File: src/rtl/chrono_sequencer_if.sv
// Button/tick inputs and display/status outputs of the chronometer sequencer.
// slave is the sequencer side; master is the driver/observer side.
interface chrono_sequencer_if;
    logic        tick_100hz;
    logic        btn_startstop_p;
    logic        btn_lapreset_p;
    logic [23:0] display;
    logic        running;
    logic        lap_frozen;
    logic [1:0]  state;
    logic        wrap_p;

    modport slave (
        input  tick_100hz, btn_startstop_p, btn_lapreset_p,
        output display, running, lap_frozen, state, wrap_p
    );

    modport master (
        output tick_100hz, btn_startstop_p, btn_lapreset_p,
        input  display, running, lap_frozen, state, wrap_p
    );
endinterface

File: src/rtl/chrono_sequencer.sv
// Start/stop/lap chronometer sequencer: owns the mm:ss.cc BCD counter,
// the lap-freeze register and the registered six-digit display word.
//
// state   | meaning
// IDLE    | stopped and cleared, waiting for start
// RUNNING | counting, display live
// PAUSED  | stopped, display shows held time
// LAP     | counting, display frozen at lap capture
module chrono_sequencer #(
    parameter int MIN_MAX = 99
) (
    input  logic                clk_ms,
    input  logic                rst_n,
    chrono_sequencer_if.slave   bus
);
    typedef enum logic [1:0] {
        IDLE    = 2'b00,
        RUNNING = 2'b01,
        PAUSED  = 2'b10,
        LAP     = 2'b11
    } state_t;

    localparam logic [3:0] MAX_M1 = 4'(MIN_MAX / 10);
    localparam logic [3:0] MAX_M0 = 4'(MIN_MAX % 10);

    state_t      st;
    logic [23:0] cnt;
    logic [23:0] lap_reg;
    logic [23:0] cnt_inc;
    logic [23:0] cnt_adv;
    logic        wrap_all;
    logic        counting;
    logic        wrap_hit;

    logic [3:0] m1, m0, s1, s0, c1, c0;
    logic [3:0] n_m1, n_m0, n_s1, n_s0, n_c1, n_c0;

    assign {m1, m0, s1, s0, c1, c0} = cnt;

    // Ripple-carry BCD increment of the whole counter in one cycle.
    always_comb begin
        n_m1 = m1; n_m0 = m0; n_s1 = s1; n_s0 = s0; n_c1 = c1; n_c0 = c0;
        wrap_all = 1'b0;
        if (c0 != 4'd9) begin
            n_c0 = c0 + 4'd1;
        end else begin
            n_c0 = 4'd0;
            if (c1 != 4'd9) begin
                n_c1 = c1 + 4'd1;
            end else begin
                n_c1 = 4'd0;
                if (s0 != 4'd9) begin
                    n_s0 = s0 + 4'd1;
                end else begin
                    n_s0 = 4'd0;
                    if (s1 != 4'd5) begin
                        n_s1 = s1 + 4'd1;
                    end else begin
                        n_s1 = 4'd0;
                        if (m1 == MAX_M1 && m0 == MAX_M0) begin
                            n_m1 = 4'd0;
                            n_m0 = 4'd0;
                            wrap_all = 1'b1;
                        end else if (m0 != 4'd9) begin
                            n_m0 = m0 + 4'd1;
                        end else begin
                            n_m0 = 4'd0;
                            n_m1 = m1 + 4'd1;
                        end
                    end
                end
            end
        end
    end

    assign cnt_inc  = {n_m1, n_m0, n_s1, n_s0, n_c1, n_c0};
    assign counting = bus.tick_100hz && (st == RUNNING || st == LAP);
    assign cnt_adv  = counting ? cnt_inc : cnt;
    assign wrap_hit = counting && wrap_all;
    assign bus.state = st;

    always_ff @(posedge clk_ms or negedge rst_n) begin
        if (!rst_n) begin
            st             <= IDLE;
            cnt            <= '0;
            lap_reg        <= '0;
            bus.display    <= '0;
            bus.running    <= 1'b0;
            bus.lap_frozen <= 1'b0;
            bus.wrap_p     <= 1'b0;
        end else begin
            cnt         <= cnt_adv;
            bus.wrap_p  <= wrap_hit;
            bus.display <= cnt_adv;
            // startstop is tested first everywhere so it wins over lapreset
            case (st)
                IDLE: begin
                    if (bus.btn_startstop_p) begin
                        st          <= RUNNING;
                        bus.running <= 1'b1;
                    end
                end
                RUNNING: begin
                    if (bus.btn_startstop_p) begin
                        st          <= PAUSED;
                        bus.running <= 1'b0;
                    end else if (bus.btn_lapreset_p) begin
                        st             <= LAP;
                        bus.lap_frozen <= 1'b1;
                        lap_reg        <= cnt;
                        bus.display    <= cnt;
                    end
                end
                LAP: begin
                    if (bus.btn_startstop_p) begin
                        st             <= PAUSED;
                        bus.running    <= 1'b0;
                        bus.lap_frozen <= 1'b0;
                    end else if (bus.btn_lapreset_p) begin
                        st             <= RUNNING;
                        bus.lap_frozen <= 1'b0;
                    end else begin
                        bus.display <= lap_reg;
                    end
                end
                PAUSED: begin
                    if (bus.btn_startstop_p) begin
                        st          <= RUNNING;
                        bus.running <= 1'b1;
                    end else if (bus.btn_lapreset_p) begin
                        st          <= IDLE;
                        cnt         <= '0;
                        bus.display <= '0;
                    end
                end
            endcase
        end
    end
endmodule

File: src/flat_wrapper.sv
// flat-port wrapper written by rule: the top's interface ports become plain ports
module chrono_sequencer_flat 
#(
    parameter int MIN_MAX = 99
)
  (clk_ms, rst_n, bus_tick_100hz, bus_btn_startstop_p, bus_btn_lapreset_p, bus_display, bus_running, bus_lap_frozen, bus_state, bus_wrap_p);
  chrono_sequencer_if bus_i ();
  input  logic clk_ms;
  input  logic rst_n;
  input wire logic [$bits(bus_i.tick_100hz)-1:0] bus_tick_100hz;
  input wire logic [$bits(bus_i.btn_startstop_p)-1:0] bus_btn_startstop_p;
  input wire logic [$bits(bus_i.btn_lapreset_p)-1:0] bus_btn_lapreset_p;
  output wire logic [$bits(bus_i.display)-1:0] bus_display;
  output wire logic [$bits(bus_i.running)-1:0] bus_running;
  output wire logic [$bits(bus_i.lap_frozen)-1:0] bus_lap_frozen;
  output wire logic [$bits(bus_i.state)-1:0] bus_state;
  output wire logic [$bits(bus_i.wrap_p)-1:0] bus_wrap_p;
  assign bus_i.tick_100hz = bus_tick_100hz;
  assign bus_i.btn_startstop_p = bus_btn_startstop_p;
  assign bus_i.btn_lapreset_p = bus_btn_lapreset_p;
  assign bus_display = bus_i.display;
  assign bus_running = bus_i.running;
  assign bus_lap_frozen = bus_i.lap_frozen;
  assign bus_state = bus_i.state;
  assign bus_wrap_p = bus_i.wrap_p;
  chrono_sequencer #(.MIN_MAX(MIN_MAX)) u_core (.clk_ms(clk_ms), .rst_n(rst_n), .bus(bus_i));
endmodule
File: config.mk
export PLATFORM = asap7
export DESIGN_NAME = chrono_sequencer_flat
export DESIGN_NICKNAME = d
export VERILOG_FILES = /design/src/rtl/chrono_sequencer_if.sv /design/src/rtl/chrono_sequencer.sv /design/src/flat_wrapper.sv
export SDC_FILE = /design/constraint.sdc
export NUM_CORES = 1
export LEC_CHECK = 0
export BUFFER_PORTS_ARGS = -buffer_cell BUFx2_ASAP7_75t_R
export CAP_MARGIN = 20
export CORE_MARGIN = 0.75
export CORE_UTILIZATION = 55
export CORNER = BC
export DETAILED_ROUTE_END_ITERATION = 12
export GPL_TIMING_DRIVEN = 1
export MAX_ROUTING_LAYER = M5
export PLACE_DENSITY_LB_ADDON = 0.05
export SYNTH_ARGS = -nofsm -noshare
export SYNTH_HDL_FRONTEND = slang
export SYNTH_SLANG_ARGS = --single-unit
File: constraint.sdc
# times in ps, capacitances in fF
create_clock -name clk_ms -period 650 [get_ports clk_ms]
set_clock_uncertainty 5 [all_clocks]
set_input_delay 130 -clock clk_ms [delete_from_list [all_inputs] [get_ports clk_ms]]
set_output_delay 130 -clock clk_ms [all_outputs]
set_load 5 [all_outputs]
==> reports/metrics.csv, run 1 <==
stage,metric,value,unit
hold_path,hold_path_end,u_core.bus.display[10],
layout,nets,496,
global_routing,grt_max_degree,44,
cts,cts_setup_buffers,0,
floorplan,coreArea,102.5,um2
floorplan,fp.dieW,11.78,um
timing,slew_headroom,0.2791,
cts,insertion_delay,48,ps
layout,stdcell_count,570,
drt,post_drt_wl_per_cell,1.732,um
drt,drt-initial-drc-count,110,
cts,numCtsBuffers,9,
placed_design,dp.cells,554,
yosys,ys_seq_elements,77,
placed_design,port_buffers,33,
setup_path,reg2reg_slack,340,ps
yosys,seq_area_frac_synth,0.5023,
power_and_ir_drop,internal_power,486.2,uW
layout,drive_above_1_share,0.2903,
layout,num_antenna_cells,0,
setup_path,r2r_start,u_core.bus.state[0],
yosys,yosysWarningCount,1,
run_status,outcome,"complete, no violations",
setup_path,critical_path_required,677,ps
flow_run,maxCapViolCount,0,
timing,rsz0062_at_grt,false,
cts,htreeDepth,3,
placed_design,hpwlAfterDp,667.8,um
floorplan,start_util,0.5670,
cts,cts.repair.resized,0,
floorplan,io_pins,34,
yosys,syn_inst,389,
hold_path,hp-start,u_core.lap_reg[10],
placed_design,postPlaceCellArea,64.46,um2
setup_path,end_kind,register,
cts,cts.clk_slew.worst_paths,25,ps
placed_design,place_congestion,0.6307,
setup_path,rr_worst_depth,5,
setup_path,reg2reg_to,u_core.bus.display[1],
power_and_ir_drop,power_frac_comb,0.427,
setup_path,crit_type,input pin to register,
timing,min_period,345.1,ps
drt,vias,3830,
layout,final_cell_area,66.15,um2
hold_path,hold_depth,1,
floorplan,rows,37,
layout,area_delta_synth_final,13.82,%
power_and_ir_drop,p_switching,304.3,uW
power_and_ir_drop,clkPwrFrac,0.148,
layout,utilization,0.6454,
drt,viasPerCell,6.719,
global_routing,grt_first_pass_wirelength,1.621,mm
timing,finalSetupTns,0,ps
global_routing,first_global_vias,3461,
drt,wirelength,987,um
hold_path,hp-class,register to register,
global_routing,overflow,0,
power_and_ir_drop,p_per_area,11950,mW/mm2
power_and_ir_drop,seqPwrFrac,0.425,
setup_path,cp_data_arrival_time,372,ps
power_and_ir_drop,ir_worst_vdd,3516,uV
drt,drcViolationCount,0,
drt,firstDrtPassIters,4,
setup_path,critPathLaunchType,input pin,
yosys,yosys_most_used_dff,DFFASRHQNx1,
timing,slew_viol_final,0,
timing,fmax,2897,MHz
cts,cts_buffer_depth,2,
yosys,synth-async-reset-ratio,1.000,
layout,fillers,595,
yosys,synth.distinct_cells,38,
timing,post-route-period-util,0.5310,
cts,cts_tree,done,
cts,root_buffer,BUFx2,
global_routing,track_usage,0.1185,
setup_path,worst-path-max-fanout,42,
yosys,avgSynthCellArea,0.1494,um2
timing,hold_viol,0,
cts,hold_buffers,0,
power_and_ir_drop,switching_share,0.3850,
timing,setup-violations-final,0,
power_and_ir_drop,p_leak,30.59,nW
cts,clkSinkCount,77,
drt,ant_nets,0,
timing,tightest_slew,230.7,ps
floorplan,die_y,11.78,um
yosys,synth_area,58.12,um2
floorplan,die_area,138.7,um2
power_and_ir_drop,p_total,790.5,uW
## cells by family (layout without fill, tap and decap cells)
logic type,after synthesis,count (layout),share of synthesized area
other,1,77,0.0007526
DFF,77,77,0.5023
xor gates and xnor gates,11,11,0.03061
AOI/OAI and AO/OA,117,117,0.2220
and+or+nand+nor,106,106,0.1701
buffers and inverters,77,108,0.07426
## critical path: stages
cell,delay (ps)
BUFx2,16
INVx1,13
OR3x1,32
OR2x2,70
BUFx3,50
OAI22x1,18
AO21x1,16
## through the flow
stage | hold slack [ps] | setup WS [ps]
global placement | 35.50 | 272.7
CTS | 36.07 | 319.1
finish | 36.12 | 304.9
floorplan | 33.84 | 364.3
detailed placement | 35.91 | 271.3
global route | 36.79 | 302.0
## layer usage
| metal | routed length, um | global-route usage |
|---|---|---|
| M2 | 405 | 0.2220 |
| M3 | 488 | 0.1784 |
| M4 | 72 | 0.02164 |
| M5 | 20 | 0.02548 |
| M6 | 0 | - |
| M7 | 0 | - |
## layout by cell type, fill, tap and decap left out, drive strengths merged, types with 2 or more instances in the layout
cell / synthesis / final
XNOR2: 11 / 11
BUF: 20 / 49
OR2: 4 / 4
OAI21: 4 / 4
OA211: 7 / 7
OAI22: 24 / 24
TIEHI: 1 / 77
INV: 57 / 59
OR4: 9 / 9
OA33: 2 / 2
AOI21: 2 / 2
AND2: 28 / 28
OR5: 3 / 3
AND5: 2 / 2
OR3: 8 / 8
NOR2: 5 / 5
AND4: 9 / 9
AO22: 3 / 3
AO21: 41 / 41
DFFASRHQN: 77 / 77
NAND2: 28 / 28
AND3: 9 / 9
OA21: 31 / 31
## how the worst max path moves through the flow
stage                       startpoint                    end
finish              bus_btn_lapreset_p  u_core.bus.display[1]
global route        bus_btn_lapreset_p  u_core.bus.display[4]
CTS                 bus_btn_lapreset_p  u_core.bus.display[8]
detailed placement  bus_btn_lapreset_p  u_core.bus.display[6]
global placement    bus_btn_lapreset_p  u_core.bus.display[6]
floorplan               bus_tick_100hz         u_core.cnt[21]
## Yosys cell counts, types with 8 or more instances
library cell   n  area [um2]
AND3x1         8      0.6998
BUFx2         14       1.021
OA21x2        31       3.164
OAI22x1       24       3.499
AO21x1        40       3.499
INVx1         54       2.362
NAND2x1       28       2.449
AND2x2        28       2.449
XNOR2x2       10       1.604
DFFASRHQNx1   77       29.19
## power by group through the flow
stage	registers, mW	clock network, mW	logic (mW)
after floorplan	0.323	0	0.308
after global placement	0.340	0	0.335
after detailed placement	0.342	0	0.336
after CTS	0.336	0.118	0.338
after global routing	0.341	0.123	0.353
final	0.336	0.117	0.338
## cell type report
cell class,instances,area [um2],area share
tap,74,2.158,0.03262
tie,77,3.368,0.05091
clock inverter,2,0.1458,0.002204
timing repair buffer,35,2.581,0.03901
multi-input combinational,234,24.57,0.3714
clock buffer,14,1.545,0.02336
sequential,77,29.19,0.4413
inverter,57,2.595,0.03923
Note: power is estimated with default switching activity, not from simulation.
==> run 2, diff against run 1 <==
CORE_UTILIZATION = 54   (was 55)
clock period = 310 ps   (was 650 ps; I/O delays follow)
==> reports/metrics.csv, run 2 (same netlist as run 1, synthesis figures left out) <==
stage,metric,value,unit,change
power_and_ir_drop,p_switching,632.4,uW,+110%
cts,cts_buffer_depth,2,,unchanged
layout,fillers,601,,+1.0%
placed_design,place_congestion,0.6240,,-1.1%
cts,numCtsBuffers,9,,unchanged
timing,tightest_slew,129.0,ps,-101.7 ps
placed_design,port_buffers,33,,unchanged
power_and_ir_drop,internal_power,1.011,mW,+110%
power_and_ir_drop,seqPwrFrac,0.428,,+0.003
timing,finalSetupTns,0,ps,unchanged
layout,area_delta_synth_final,14.88,%,
drt,post_drt_wl_per_cell,1.693,um,-2.2%
layout,num_antenna_cells,0,,unchanged
timing,post-route-period-util,0.8214,,
floorplan,die_area,141.0,um2,+1.6%
power_and_ir_drop,p_total,1.643,mW,+110%
cts,cts.clk_slew.worst_paths,25,ps,about the same
timing,hold_viol,0,,unchanged
setup_path,cp_data_arrival_time,283,ps,-89 ps
global_routing,grt_first_pass_wirelength,1.643,mm,+1.4%
global_routing,first_global_vias,3470,,+0.26%
drt,wirelength,977,um,-1.0%
drt,drt-initial-drc-count,91,,-17%
floorplan,coreArea,106.4,um2,+3.8%
timing,setup-violations-final,0,,unchanged
global_routing,grt_util_m3,0.1811,,+0.002719
cts,hold_buffers,0,,unchanged
drt,vias,3797,,-0.86%
global_routing,top_usage_layer,M2,,
drt,viasPerCell,6.581,,-2.1%
floorplan,die_y,11.87,um,+0.81%
hold_path,hp-class,input pin to async pin,,
run_status,outcome,"complete, no violations",,
floorplan,start_util,0.5463,,-0.02068
timing,fmax,3927,MHz,
cts,clkSinkCount,77,,unchanged
cts,root_buffer,BUFx2,,
setup_path,critical_path_required,338,ps,-338 ps
setup_path,critPathLaunchType,register,,
setup_path,worst-path-max-fanout,34,,-19%
drt,firstDrtPassIters,4,,unchanged
drt,ant_nets,0,,unchanged
power_and_ir_drop,clkPwrFrac,0.139,,-0.009
timing,slew_headroom,0.5969,,+0.3178
floorplan,io_pins,34,,unchanged
power_and_ir_drop,p_leak,31.57,nW,+3.2%
cts,insertion_delay,46,ps,about the same
global_routing,track_usage,0.1203,,+0.001817
layout,stdcell_count,577,,+1.2%
cts,cts_tree,done,,
setup_path,end_kind,register,,
setup_path,crit_type,register to register,,
placed_design,hpwlAfterDp,686.3,um,+2.8%
cts,cts_setup_buffers,0,,unchanged
flow_run,maxCapViolCount,0,,unchanged
timing,rsz0062_at_grt,false,,
cts,htreeDepth,3,,unchanged
power_and_ir_drop,ir_worst_vdd,7614,uV,+120%
global_routing,overflow,0,,unchanged
power_and_ir_drop,switching_share,0.3849,,about the same
power_and_ir_drop,p_per_area,24610,mW/mm2,+110%
placed_design,dp.cells,561,,+1.3%
layout,drive_above_1_share,0.2974,,+0.007083
power_and_ir_drop,power_frac_comb,0.433,,+0.006
layout,final_cell_mix,"DFFASRHQNx1 (77), TIEHIx1 (77), INVx1 (54)",,
timing,slew_viol_final,0,,unchanged
timing,min_period,254.6,ps,
global_routing,m2_usage,0.2235,,+0.001451
floorplan,fp.dieW,11.87,um,+0.81%
cts,cts.repair.resized,0,,unchanged
drt,drcViolationCount,0,,unchanged
global_routing,use_m4,0.01920,,-0.002447
layout,nets,501,,+1.0%
floorplan,rows,38,,+2.7%
global_routing,grt_max_degree,78,,+77%
==> run 2: stage by stage <==
stage,instance area [um2],hold WS [ps],util,worst slack (ps)
2_1_floorplan,61.44,33.84,-,83.11
3_3_place_gp,65.19,36.13,0.6128,57.57
3_5_place_dp,65.19,36.12,0.6128,54.14
4_1_cts,66.76,27.98,0.6276,57.29
5_1_grt,66.76,12.61,0.6276,50.87
6_report,66.76,19.23,0.6276,55.37
==> run 2: worst paths after layout <==
path	from	endpoint	slack [ps]	cells after the start
worst max-delay path	u_core.bus.state[1]	u_core.lap_reg[9]	55	6
worst min register to register	u_core.lap_reg[10]	u_core.bus.display[10]	34	1
max in group asynchronous	rst_n	u_core.lap_reg[20]	237	2
min in group clk_ms	bus_btn_startstop_p	u_core.bus.lap_frozen	29	2
worst max register to register	u_core.bus.state[1]	u_core.lap_reg[9]	55	6
worst min-delay path	rst_n	u_core.bus.display[15]	19	2
==> run 2: area by class of cell <==
cell class	count	area, um2	area share
timing repair buffer	40	3.251	0.04870
clock buffer	16	1.575	0.02359
inverter	57	2.595	0.03887
tie	77	3.368	0.05045
multi-input combinational	234	24.57	0.3680
tap	76	2.216	0.03320
sequential	77	29.19	0.4372
==> run 2: power groups by stage <==
stage / Combinational (mW) / Sequential, mW / Clock, mW
floorplan: 0.646 / 0.678 / 0
global placement: 0.707 / 0.713 / 0
detailed placement: 0.710 / 0.716 / 0
CTS: 0.713 / 0.704 / 0.232
global route: 0.744 / 0.714 / 0.244
finish: 0.711 / 0.704 / 0.228
==> run 2: critical path, stage by stage (launching register included) <==
cell and delay [ps]:
DFFASRHQNx1 56, INVx1 21, OR3x1 35, OR2x2 40, BUFx6f 29, NAND2x1 17
OA21x2 17
==> run 2: layer usage <==
| metal | routed length, um | part of all wire | up-vias |
|---|---|---|---|
| M6 | 0 | 0 | 0 |
| M4 | 72 | 0.074 | 26 |
| M5 | 23 | 0.024 | 0 |
| M3 | 488 | 0.50 | 193 |
| M1 | - | - | 1458 |
| M2 | 392 | 0.40 | 2120 |
| M7 | 0 | 0 | - |
==> run 3, diff against run 2 <==
CORE_UTILIZATION = 55   (was 54)
clock period = 260 ps   (was 310 ps; I/O delays follow)
==> reports/metrics.csv, run 3 (same netlist as run 1, synthesis figures left out) <==
stage,metric,value,unit,change
setup_path,end_kind,register,,
drt,drt-initial-drc-count,111,,+22%
timing,hold_viol,0,,unchanged
layout,multi_input_area,24.57,um2,unchanged
timing,fmax,4030,MHz,+2.6%
flow_run,maxCapViolCount,0,,unchanged
timing,post-route-period-util,0.9543,,+0.1329
cts,cts.repair.resized,0,,unchanged
setup_path,cp-startpoint,u_core.bus.state[0],,
floorplan,fp.dieW,11.78,um,-0.80%
cts,insertion_delay,48,ps,+2 ps
hold_path,hp-class,input pin to async pin,,
floorplan,die_area,138.7,um2,-1.6%
layout,final_cell_mix,"DFFASRHQNx1 (77), TIEHIx1 (77), INVx1 (54)",,
global_routing,first_global_vias,3616,,+4.2%
global_routing,grt_first_pass_wirelength,1.643,mm,unchanged
setup_path,crit_type,register to register,,
cts,htreeDepth,3,,unchanged
setup_path,critPathCapture,u_core.cnt[15],,
floorplan,rows,37,,-2.6%
cts,hold_buffers,0,,unchanged
cts,root_buffer,BUFx2,,
setup_path,worst-path-max-fanout,11,,-68%
setup_path,rr_worst_depth,5,,-1
timing,finalSetupTns,0,ps,unchanged
floorplan,io_pins,34,,unchanged
drt,post_drt_wl_per_cell,1.683,um,-0.60%
setup_path,reg2reg_to,u_core.cnt[15],,
cts,cts_setup_buffers,0,,unchanged
placed_design,hpwlAfterDp,698.9,um,+1.8%
drt,drcViolationCount,0,,unchanged
global_routing,grt_max_degree,30,,-62%
drt,wirelength,988,um,+1.1%
cts,numCtsBuffers,9,,unchanged
layout,nets,513,,+2.4%
placed_design,port_buffers,33,,unchanged
drt,vias,3925,,+3.4%
drt,ant_nets,0,,unchanged
drt,viasPerCell,6.687,,+1.6%
timing,slew_headroom,0.6574,,+0.06046
drt,firstDrtPassIters,3,,-1
power_and_ir_drop,ir_worst_vdd,8894,uV,+17%
power_and_ir_drop,p_leak,32.74,nW,+3.7%
layout,drive_above_1_share,0.3138,,+0.01643
floorplan,die_y,11.78,um,-0.80%
timing,setup-violations-final,0,,unchanged
setup_path,cp_data_arrival_time,278,ps,-5 ps
power_and_ir_drop,p_per_area,29590,mW/mm2,+20%
floorplan,coreArea,102.5,um2,-3.6%
timing,tightest_slew,109.6,ps,-19.35 ps
layout,seqCellArea,29.19,um2,unchanged
timing,min_period,248.1,ps,-6.510 ps
global_routing,overflow,0,,unchanged
global_routing,track_usage,0.1202,,about the same
placed_design,dp.cells,571,,+1.8%
cts,cts_buffer_depth,2,,unchanged
layout,area_delta_synth_final,16.48,%,
timing,rsz0062_at_grt,false,,
cts,cts.clk_slew.worst_paths,29,ps,+4 ps
layout,stdcell_count,587,,+1.7%
placed_design,place_congestion,0.6133,,-1.7%
timing,slew_viol_final,0,,unchanged
setup_path,critical_path_required,290,ps,-49 ps
layout,num_antenna_cells,0,,unchanged
setup_path,reg2reg_slack,12,ps,-43 ps
floorplan,start_util,0.5670,,+0.02068
setup_path,critPathLaunchType,register,,
layout,fillers,563,,-6.3%
run_status,outcome,"complete, no violations",,
cts,cts_tree,done,,
cts,clkSinkCount,77,,unchanged
setup_path,r2r_start,u_core.bus.state[0],,
## run 3: cell types whose count changed in the layout (fill, tap and decap cells not counted)
cell    change
BUFx2       -3
BUFx3      +14
INVx5       +1
INVx4       +1
INVx3       +2
BUFx12      +2
BUFx8       -3
BUFx6f      -2
## run 3: metrics by stage
stage	setup slack (ps)	total power [mW]	instance area (um2)	hold WS, ps	util
floorplan	33.11	1.578	61.44	30.10	-
global placement	21.83	1.721	66.06	35.49	0.6445
detailed placement	20.52	1.729	66.06	35.64	0.6445
CTS	13.37	2.008	67.69	8.243	0.6605
global route	7.555	2.073	67.69	5.539	0.6605
finish	11.87	2.003	67.69	3.576	0.6605
## run 3: worst min-delay path by stage
| stage | end | cells after the start | start | slack (ps) |
|---|---|---|---|---|
| after floorplan | u_core.bus.display[0] | 0 | rst_n | 30 |
| after global placement | u_core.bus.display[10] | 1 | u_core.lap_reg[10] | 35 |
| after detailed placement | u_core.bus.display[10] | 1 | u_core.lap_reg[10] | 36 |
| after CTS | u_core.bus.display[0] | 1 | rst_n | 8 |
| after global routing | u_core.bus.display[0] | 1 | rst_n | 6 |
| final | u_core.bus.display[0] | 1 | rst_n | 4 |
## run 3: cell type report
class,count,share of cell area
clock buffers,12,0.01917
clock inverters,4,0.004954
inverters,57,0.03834
multi-input cells,234,0.3629
flip-flops and latches,77,0.4312
well taps,74,0.03188
tie cells,77,0.04975
repair buffers,52,0.06181
## run 3: per-layer routing
layer  up-vias  global-route usage  wire [um]  part of all wire
M5           0             0.02578         20             0.020
M1        1482                   -          -                 -
M7           -                   -          0                 0
M4          29             0.02281         81             0.082
M3         196              0.1795        492              0.50
M2        2218              0.2266        393              0.40
M6           0                   -          0                 0
## run 3: critical path: stages (launching register included)
cell and delay (ps):
DFFASRHQNx1 69, OR3x1 37, OR4x2 46, OR3x4 37
XNOR2x2 22, AND2x2 14
## run 3: power by group
part           leakage [nW]  switching [mW]  internal, mW  total [mW]
clock network          1.24           0.160         0.126       0.285
logic                  22.8           0.464         0.442       0.906
registers              8.67           0.155         0.657       0.812
